<file path="src/rtl/axi_pkg.sv">
// AXI channel payload types shared by the arbiter, its managers and the subordinate.
package axi_pkg;

   typedef struct packed {
      logic [3:0]  id;
      logic [31:0] addr;
   } axi_aw_t;

   typedef struct packed {
      logic [31:0] data;
      logic [3:0]  strb;
      logic        last;
   } axi_w_t;

   typedef struct packed {
      logic [3:0] id;
      logic [1:0] resp;
   } axi_b_t;

   typedef struct packed {
      logic [3:0]  id;
      logic [31:0] addr;
   } axi_ar_t;

   typedef struct packed {
      logic [3:0]  id;
      logic [31:0] data;
      logic [1:0]  resp;
      logic        last;
   } axi_r_t;

endpackage

</file>
<file path="src/rtl/axi_rr_arbiter.sv">
// axi_rr_arbiter: shares one AXI manager port among NB_MANAGERS managers.
// Independent round-robin write (AW/W/B) and read (AR/R) paths, one
// outstanding transaction each; responses are routed by the registered grant.
// Optional: define AXI_ARB_STATS_EN to add o_grant_count (saturating per-manager
// completed-transaction counters).
module axi_rr_arbiter #(
   parameter int NB_MANAGERS = 4,
   parameter int IDX_W       = $clog2(NB_MANAGERS)
) (
   input  logic                                  clk,
   input  logic                                  rst,
   input  axi_pkg::axi_aw_t [NB_MANAGERS-1:0]    i_axi_s_aw,
   input  logic             [NB_MANAGERS-1:0]    i_axi_s_awvalid,
   output logic             [NB_MANAGERS-1:0]    o_axi_s_awready,
   input  axi_pkg::axi_w_t  [NB_MANAGERS-1:0]    i_axi_s_w,
   input  logic             [NB_MANAGERS-1:0]    i_axi_s_wvalid,
   output logic             [NB_MANAGERS-1:0]    o_axi_s_wready,
   output axi_pkg::axi_b_t  [NB_MANAGERS-1:0]    o_axi_s_b,
   output logic             [NB_MANAGERS-1:0]    o_axi_s_bvalid,
   input  logic             [NB_MANAGERS-1:0]    i_axi_s_bready,
   input  axi_pkg::axi_ar_t [NB_MANAGERS-1:0]    i_axi_s_ar,
   input  logic             [NB_MANAGERS-1:0]    i_axi_s_arvalid,
   output logic             [NB_MANAGERS-1:0]    o_axi_s_arready,
   output axi_pkg::axi_r_t  [NB_MANAGERS-1:0]    o_axi_s_r,
   output logic             [NB_MANAGERS-1:0]    o_axi_s_rvalid,
   input  logic             [NB_MANAGERS-1:0]    i_axi_s_rready,
   output axi_pkg::axi_aw_t                      o_axi_m_aw,
   output logic                                  o_axi_m_awvalid,
   input  logic                                  i_axi_m_awready,
   output axi_pkg::axi_w_t                       o_axi_m_w,
   output logic                                  o_axi_m_wvalid,
   input  logic                                  i_axi_m_wready,
   input  axi_pkg::axi_b_t                       i_axi_m_b,
   input  logic                                  i_axi_m_bvalid,
   output logic                                  o_axi_m_bready,
   output axi_pkg::axi_ar_t                      o_axi_m_ar,
   output logic                                  o_axi_m_arvalid,
   input  logic                                  i_axi_m_arready,
   input  axi_pkg::axi_r_t                       i_axi_m_r,
   input  logic                                  i_axi_m_rvalid,
   output logic                                  o_axi_m_rready
`ifdef AXI_ARB_STATS_EN
   ,
   output logic [NB_MANAGERS-1:0][31:0]          o_grant_count
`endif
);

   localparam logic [IDX_W-1:0] LAST_IDX = IDX_W'(NB_MANAGERS - 1);

   typedef enum logic [1:0] {W_IDLE, W_AW, W_DATA, W_RESP} w_state_e;
   typedef enum logic [1:0] {R_IDLE, R_AR, R_RESP} r_state_e;

   w_state_e         w_state_q;
   r_state_e         r_state_q;
   logic [IDX_W-1:0] w_grant_q, r_grant_q;
   logic [IDX_W-1:0] wr_rr_ptr_q, rd_rr_ptr_q;
   logic             aw_hs, w_hs, b_hs, ar_hs, r_last_hs;

   // First requester at or after ptr, scanning upward with wrap.
   function automatic logic [IDX_W-1:0] rr_pick(input logic [NB_MANAGERS-1:0] req,
                                                input logic [IDX_W-1:0]       ptr);
      logic [IDX_W-1:0] pick;
      logic             found;
      int               idx;
      pick  = '0;
      found = 1'b0;
      for (int k = 0; k < NB_MANAGERS; k++) begin
         idx = int'(ptr) + k;
         if (idx >= NB_MANAGERS) idx -= NB_MANAGERS;
         if (!found && req[idx]) begin
            pick  = IDX_W'(idx);
            found = 1'b1;
         end
      end
      return pick;
   endfunction

   function automatic logic [IDX_W-1:0] next_ptr(input logic [IDX_W-1:0] g);
      return (g == LAST_IDX) ? '0 : g + 1'b1;
   endfunction

   assign aw_hs     = (w_state_q == W_AW)   && i_axi_s_awvalid[w_grant_q] && i_axi_m_awready;
   assign w_hs      = (w_state_q == W_DATA) && i_axi_s_wvalid[w_grant_q]  && i_axi_m_wready;
   assign b_hs      = (w_state_q == W_RESP) && i_axi_m_bvalid && i_axi_s_bready[w_grant_q];
   assign ar_hs     = (r_state_q == R_AR)   && i_axi_s_arvalid[r_grant_q] && i_axi_m_arready;
   assign r_last_hs = (r_state_q == R_RESP) && i_axi_m_rvalid && i_axi_s_rready[r_grant_q]
                      && i_axi_m_r.last;

   // Write FSM: arbitrate in idle, then walk AW -> W burst -> B for the grant.
   always_ff @(posedge clk) begin
      if (rst) begin
         w_state_q   <= W_IDLE;
         w_grant_q   <= '0;
         wr_rr_ptr_q <= '0;
      end else begin
         case (w_state_q)
            W_IDLE: if (|i_axi_s_awvalid) begin
               w_grant_q <= rr_pick(i_axi_s_awvalid, wr_rr_ptr_q);
               w_state_q <= W_AW;
            end
            W_AW:   if (aw_hs) w_state_q <= W_DATA;
            W_DATA: if (w_hs && i_axi_s_w[w_grant_q].last) w_state_q <= W_RESP;
            W_RESP: if (b_hs) begin
               w_state_q   <= W_IDLE;
               wr_rr_ptr_q <= next_ptr(w_grant_q);
            end
            default: w_state_q <= W_IDLE;
         endcase
      end
   end

   // Read FSM: arbitrate in idle, then AR -> R burst until the last beat.
   always_ff @(posedge clk) begin
      if (rst) begin
         r_state_q   <= R_IDLE;
         r_grant_q   <= '0;
         rd_rr_ptr_q <= '0;
      end else begin
         case (r_state_q)
            R_IDLE: if (|i_axi_s_arvalid) begin
               r_grant_q <= rr_pick(i_axi_s_arvalid, rd_rr_ptr_q);
               r_state_q <= R_AR;
            end
            R_AR:   if (ar_hs) r_state_q <= R_RESP;
            R_RESP: if (r_last_hs) begin
               r_state_q   <= R_IDLE;
               rd_rr_ptr_q <= next_ptr(r_grant_q);
            end
            default: r_state_q <= R_IDLE;
         endcase
      end
   end

   // Write-path routing: only the active channel of the granted manager is connected.
   always_comb begin
      o_axi_m_aw      = '0;
      o_axi_m_awvalid = 1'b0;
      o_axi_s_awready = '0;
      o_axi_m_w       = '0;
      o_axi_m_wvalid  = 1'b0;
      o_axi_s_wready  = '0;
      o_axi_s_b       = '0;
      o_axi_s_bvalid  = '0;
      o_axi_m_bready  = 1'b0;
      case (w_state_q)
         W_AW: begin
            o_axi_m_aw                 = i_axi_s_aw[w_grant_q];
            o_axi_m_awvalid            = i_axi_s_awvalid[w_grant_q];
            o_axi_s_awready[w_grant_q] = i_axi_m_awready;
         end
         W_DATA: begin
            o_axi_m_w                 = i_axi_s_w[w_grant_q];
            o_axi_m_wvalid            = i_axi_s_wvalid[w_grant_q];
            o_axi_s_wready[w_grant_q] = i_axi_m_wready;
         end
         W_RESP: begin
            o_axi_s_b[w_grant_q]      = i_axi_m_b;
            o_axi_s_bvalid[w_grant_q] = i_axi_m_bvalid;
            o_axi_m_bready            = i_axi_s_bready[w_grant_q];
         end
         default: ;
      endcase
   end

   // Read-path routing, same scheme as the write path.
   always_comb begin
      o_axi_m_ar      = '0;
      o_axi_m_arvalid = 1'b0;
      o_axi_s_arready = '0;
      o_axi_s_r       = '0;
      o_axi_s_rvalid  = '0;
      o_axi_m_rready  = 1'b0;
      case (r_state_q)
         R_AR: begin
            o_axi_m_ar                 = i_axi_s_ar[r_grant_q];
            o_axi_m_arvalid            = i_axi_s_arvalid[r_grant_q];
            o_axi_s_arready[r_grant_q] = i_axi_m_arready;
         end
         R_RESP: begin
            o_axi_s_r[r_grant_q]      = i_axi_m_r;
            o_axi_s_rvalid[r_grant_q] = i_axi_m_rvalid;
            o_axi_m_rready            = i_axi_s_rready[r_grant_q];
         end
         default: ;
      endcase
   end

`ifdef AXI_ARB_STATS_EN
   logic [NB_MANAGERS-1:0][31:0] cnt_q, cnt_d;
   logic [NB_MANAGERS-1:0][1:0]  cnt_inc;
   logic [NB_MANAGERS-1:0][32:0] cnt_sum;

   // Per-manager completion count; a write and read finishing together add 2.
   always_comb begin
      for (int i = 0; i < NB_MANAGERS; i++) begin
         cnt_inc[i] = {1'b0, b_hs && (w_grant_q == IDX_W'(i))}
                    + {1'b0, r_last_hs && (r_grant_q == IDX_W'(i))};
         cnt_sum[i] = {1'b0, cnt_q[i]} + {31'b0, cnt_inc[i]};
         cnt_d[i]   = cnt_sum[i][32] ? '1 : cnt_sum[i][31:0];
      end
   end

   // Counter registers, cleared by reset.
   always_ff @(posedge clk) begin
      if (rst) cnt_q <= '0;
      else     cnt_q <= cnt_d;
   end

   assign o_grant_count = cnt_q;
`endif

endmodule
</file>
<file path="config.mk">
export PLATFORM = ihp-sg13g2
export DESIGN_NAME = axi_rr_arbiter
export DESIGN_NICKNAME = d
export VERILOG_FILES = /design/src/rtl/axi_pkg.sv /design/src/rtl/axi_rr_arbiter.sv
export SDC_FILE = /design/constraint.sdc
export NUM_CORES = 1
export LEC_CHECK = 0
export BUFFER_PORTS_ARGS = -buffer_cell sg13g2_buf_4
export CAP_MARGIN = 20
export CORE_AREA = 18 18 267 270
export DETAILED_ROUTE_END_ITERATION = 16
export DIE_AREA = 0 0 285 288
export SLEW_MARGIN = 10
export SYNTH_ARGS = -nofsm -noshare
export SYNTH_HDL_FRONTEND = slang
export SYNTH_SLANG_ARGS = --single-unit
</file>
<file path="constraint.sdc">
create_clock -name clk -period 1.5 [get_ports clk]
set_input_delay 0.225 -clock clk [delete_from_list [all_inputs] [get_ports clk]]
set_output_delay 0.225 -clock clk [all_outputs]
set_load 0.02 [all_outputs]
</file>
==> flow_summary.yaml, run 1 <==
layout:
  final_cell_area_mm2: 0.0220
  fin_cells: 1500
  final_core_util_pct: 35.5
  fillerInstances: 3963
  n_antenna_cell: 0
  nets: 2010
  area_growth_pct: 136
  final_layout_size_suffix_gt1_share_pct: 59.1
sta:
  slew_violations: 0
  drv_fanout: 0
  min_period_ns: 1.41
  period_share_pct: 93.9
  setup_violations: 0
  finalHoldViolations: 0
  rsz0062_at_grt: "true"
  fin_skew_ns: 0.000376
  slew-limit-headroom_pct: 87.8
  max_slew.worst_pin.slew_ns: 0.307
  fmax_ghz: 0.710
clock_tree:
  htreeDepth: 1
  worstSkewPairLatency_ns: 0.13
  clockRootBuffer: "buf_8"
  cts_tree: "done"
  cts.sinks: 12
  clk_pin_slew_ns: 0.03
  clk_path_buf_depth: 2
  cts_buffers: 3
  cts_hold_buf: 0
grt:
  gr-total-overflow: 0
  grt_start_max_net_pins: 9
  grt_use_total_pct: 10.4
  grt_pass1_wl_um: 90400
  grt_pass1_vias: 8954
  antenna_found_initial: 0
synthesis:
  yosysTopAreaCellShare_pct: 46.4
  avgSynthCellArea_um2: 15.2
  ys_ff_latch: 12
  ys_seq_area_share_pct: 6.28
  ys_types: 33
  yosys-top-cells-area: "mux4_1 46%, and2_1 29%, dfrbpq_1 6.3%"
  yosysWarnings: 1
  syn_area_mm2: 0.00936
  synthCells: 614
  synth_area_leader_cell: "mux4_1"
power_and_ir_drop:
  pwr-share-comb_pct: 77.8
  switching_share_pct: 32.8
  p_int_uw: 2160
  switchingPower_uw: 1060
  power_leakage_uw: 2.76
  pwr-share-seq_pct: 14.6
  ir_drop_mv: 3.97
  pwr-share-clk_pct: 7.6
  power.total_uw: 3230
  p_per_area_mw_per_mm2: 146
hold_path:
  hp-class: "in2reg"
worst_setup_path:
  critPathRequiredTime_ns: 1.27
  crit_path_end_kind: "output port"
  worstPathArrival_ns: 1.18
  reg2reg_slack_ns: 0.27
  crit_type: "reg2out"
  cp-start-kind: "flop"
  crit_path_max_fanout: 7
floorplan:
  core_area_mm2: 0.0620
  die_y_um: 288
  start_util_pct: 15.1
  num_tap_cells: 0
  rows: 66
  die_w_um: 285
  io_pins: 822
  die-area_mm2: 0.0821
job:
  maxCapViolCount: 0
route:
  wl_metal3_um: 33900
  dr_total_vias: 8166
  wl_metal2_um: 33000
  drt_wl_total_um: 68000
  drtAntennaViolNets: 0
  dr_wl_metal4_um: 1100
  drt_first_pass_iters: 5
  wl_per_cell_um: 45.4
  viasPerCell: 5.44
  drt-initial-drc-count: 355
  drc_errors: 0
place:
  gp_congestion: 0.636
  dp_hpwl_um: 63800
  placed_area_mm2: 0.0219
  dp_cells: 1494
  port_buffers: 821
outcome:
  outcome: "completed"
## registers in the layout, indices dropped and copies added, names as in the netlist
name / count
w_grant_q: 2
r_state_q: 2
wr_rr_ptr_q: 2
r_grant_q: 2
rd_rr_ptr_q: 2
w_state_q: 2
## worst max-delay path: stages, from the launching register on
cell and delay (ns):
dfrbpq_1 0.26, buf_2 0.18, buf_1 0.23, mux4_1 0.20
and2_1 0.10, buf_4 0.09
## cell families after synthesis
group | count (synthesis) | share of synthesized area, %
buffers and inverters | 77 | 7.42
muxes | 116 | 46.8
DFF | 12 | 6.28
other | 1 | 0.0775
and+or+nand+nor | 382 | 36.6
AOI/OAI and AO/OA | 26 | 2.83
## per-layer routing
layer	part of all wire, %	track usage (%)	vias up
Metal1	-	-	4075
Metal2	49	23.4	3947
Metal3	50	18.1	144
Metal4	1.6	0.325	0
Metal5	0	0	-
## path summary, 6_finish.rpt
check                                   from             end  cells after the start
worst min register to register  r_state_q[1]    r_state_q[0]                      1
worst max register to register  w_grant_q[1]  wr_rr_ptr_q[1]                      6
worst max-delay path            r_grant_q[1]  o_axi_m_ar[35]                      5
worst min-delay path                     rst  wr_rr_ptr_q[1]                      2
## layout by cell type (no fill, tap or decap)
cell	Yosys	final
a21oi_1	14	14
nor3_1	8	8
nand2b_2	0	1
a22oi_1	3	3
buf_4	6	827
nand2b_1	13	12
buf_1	25	63
inv_1	11	11
mux4_1	114	114
inv_2	1	1
dfrbpq_2	0	3
nand3_1	3	3
o21ai_1	4	4
nand2_2	0	1
buf_2	32	29
dfrbpq_1	12	9
or2_1	3	3
nor2_1	29	29
nor2_2	1	1
nor3_2	1	1
tiehi	1	12
a21o_1	2	2
and3_1	2	2
nor4_1	4	4
nand3b_1	1	1
a221oi_1	3	3
mux2_1	2	2
and2_2	1	1
nand2_1	13	12
nor2b_1	4	4
or3_1	1	1
and3_2	1	1
nand4_1	1	1
buf_8	1	21
and2_1	296	296
## cell usage after synthesis (all sizes together)
library cell / number
or3: 1
nor2: 30
a21o: 2
nor4: 4
a221oi: 3
dfrbpq: 12
nor3: 9
nand2b: 13
nand4: 1
tiehi: 1
nand3: 3
inv: 12
nand2: 13
mux2: 2
nor2b: 4
o21ai: 4
or2: 3
and3: 3
buf: 65
nand3b: 1
a22oi: 3
and2: 297
mux4: 114
a21oi: 14
## power groups by stage
| stage | combinational [uW] | clock, uW | sequential, uW |
|---|---|---|---|
| after CTS | 2530 | 251 | 469 |
| after global routing | 2660 | 264 | 473 |
| after detailed placement | 2510 | 0 | 473 |
| after floorplan | 1080 | 0 | 462 |
| final | 2510 | 245 | 471 |
| after global placement | 2490 | 0 | 471 |
## stage by stage
stage	setup WS (ns)	setup TNS [ns]	hold WS, ns
finish	0.0917	0	0.236
global route	-0.00357	-0.00357	0.244
CTS	0.0106	0	0.237
detailed placement	0.0978	0	0.308
global placement	0.136	0	0.303
floorplan	0.332	0	0.275
## timing repair
item,4_1_cts,5_1_grt
cloned,0,0
gates resized for setup,5,12
pin swaps,0,0
setup buffers,3,0
setup endpoints to repair,30,94
## cell type report
cell class,count,area (um^2),area share [%]
inverter,12,67.1,0.304
clock buffer,3,70.8,0.321
tie,12,87.1,0.395
multi-input combinational,524,8080,36.7
timing repair buffer,937,13100,59.6
sequential,12,593,2.69
Note: power is estimated with default switching activity, not from simulation.
==> run 2: changes to the inputs <==
- CORE_AREA: 18 18 267 270 -> 20 20 262 265
- DIE_AREA: 0 0 285 288 -> 0 0 282 285
==> run 2 against run 1 <==
Non-clock buffer count down 12. Final cell count down 0.80%. Utilization rose by 2.0 points. Maximum frequency down 0.32%. Worst setup slack got worse by 0.0045 ns. Routed wire length increased by 0.71%. Register-to-register slack lost 0.07 ns. Critical endpoint is now o_axi_m_aw[1]. Combinational power hardly changed.
==> flow_summary.yaml, run 2 (synthesis gave the netlist of run 1 again) <==
sta:
  rsz0062_at_grt: "false"
  min_period_ns: 1.41
  period_share_pct: 94.2
  max_slew.worst_pin.slew_ns: 0.348
  slew_violations: 0
  fin_skew_ns: 0.000505
  finalHoldViolations: 0
  setup_violations: 0
  finalSetupTns_ns: 0
  drv_fanout: 0
  fmax_ghz: 0.708
  slew-limit-headroom_pct: 86.1
grt:
  use_metal2_pct: 23.8
  grt_pass1_wl_um: 90700
  grt_use_metal4_pct: 0.0541
  grt_pass1_vias: 8944
  grt_start_max_net_pins: 9
  grt_use_total_pct: 10.7
  metal3_usage_pct: 19.4
  busiest_layer: "Metal2"
  antenna_found_initial: 0
  gr-total-overflow: 0
clock_tree:
  cts_hold_buf: 0
  htreeDepth: 1
  worstSkewPairLatency_ns: 0.13
  clk_pin_slew_ns: 0.03
  cts.sinks: 12
  clockRootBuffer: "buf_8"
  cts_buffers: 3
  cts_tree: "done"
  clk_path_buf_depth: 2
worst_setup_path:
  crit_path_end_kind: "output port"
  crit_type: "reg2out"
  r2r_end: "w_state_q[0]"
  r2r_cells: 8
  crit_path_max_fanout: 8
  reg2reg_slack_ns: 0.20
  worstPathArrival_ns: 1.19
  critPathRequiredTime_ns: 1.27
  r2r_start: "w_grant_q[1]"
  cp-start-kind: "flop"
hold_path:
  hp-class: "in2reg"
  hold_end: "r_state_q[1]"
  min_path_cells: 3
  hold_path.startpoint: "i_axi_m_arready"
floorplan:
  start_util_pct: 16.0
  die_w_um: 282
  die-area_mm2: 0.0804
  io_pins: 822
  die_y_um: 285
  core_area_mm2: 0.0584
  num_tap_cells: 0
  rows: 64
power_and_ir_drop:
  ir_drop_mv: 4.74
  power.total_uw: 3180
  power_leakage_uw: 2.53
  p_per_area_mw_per_mm2: 145
route:
  drt-initial-drc-count: 462
  drt_wl_total_um: 68500
  drc_errors: 0
  viasPerCell: 5.50
  dr_total_vias: 8185
  drt_first_pass_iters: 4
  drtAntennaViolNets: 0
  wl_per_cell_um: 46.0
layout:
  final_common_cell: "buf_4"
  final_layout_size_suffix_gt1_share_pct: 59.3
  final_cell_area_mm2: 0.0219
  mostFrequentLayoutCells: "833 x buf_4, 296 x and2_1, 114 x mux4_1"
  nets: 1998
  n_antenna_cell: 0
  area_growth_pct: 134
place:
  dp_hpwl_um: 64500
  port_buffers: 821
  placed_area_mm2: 0.0218
  gp_congestion: 0.679
outcome:
  outcome: "completed"
job:
  maxCapViolCount: 0
## run 2: what timing repair did
| action | 4_1_cts | 5_1_grt |
|---|---|---|
| hold endpoints to repair | 0 | 0 |
| pin swaps | 0 | 0 |
| endpoints found under the setup margin | 29 | 65 |
| gates cloned | 0 | 0 |
| setup buffers | 0 | 0 |
| resized for setup | 5 | 14 |
## run 2: worst max-delay path by stage
| stage | slack [ns] | cells after the start | start | endpoint |
|---|---|---|---|---|
| after global routing | 0.0006 | 7 | w_grant_q[1] | o_axi_s_awready[2] |
| after floorplan | 0.33 | 5 | w_grant_q[0] | o_axi_m_aw[11] |
| final | 0.09 | 5 | w_grant_q[0] | o_axi_m_aw[1] |
| after global placement | 0.12 | 5 | r_grant_q[1] | o_axi_m_ar[8] |
| after detailed placement | 0.05 | 8 | w_grant_q[1] | w_state_q[0] |
| after CTS | 0.01 | 5 | r_grant_q[0] | o_axi_m_ar[8] |
## run 2: per-stage QoR
stage	hold slack, ns	setup WS, ns	utilization (%)	std cells
final	0.281	0.0872	37.5	1488
after global routing	0.290	0.000627	37.5	1488
after CTS	0.274	0.0116	37.4	1488
after detailed placement	0.306	0.0463	37.3	1485
after global placement	0.303	0.123	37.3	1484
after floorplan	0.275	0.332	-	625
## run 2: power by group
part / internal, uW / switching, uW / total [uW]
combinational: 1550 / 925 / 2480
sequential: 455 / 15.6 / 470
clock: 148 / 85.1 / 235
## run 2: critical path, cell delays in order (launching register included)
cell,delay (ns)
dfrbpq_1,0.23
buf_2,0.22
buf_8,0.16
mux4_1,0.25
and2_1,0.10
buf_4,0.10
## run 2: metal layers
metal	routed length, um	vias up
Metal5	161	-
Metal4	1060	5
Metal3	34500	121
Metal2	32800	4016
Metal1	-	4043
## run 2: layout make-up
cell class / count / area [um^2]
clock buffers: 3 / 70.8
fillers: 3716 / 36500
inverters: 12 / 67.1
multi-input cells: 524 / 8080
flip-flops and latches: 12 / 590
tie cells: 12 / 87.1
repair buffers: 925 / 13000
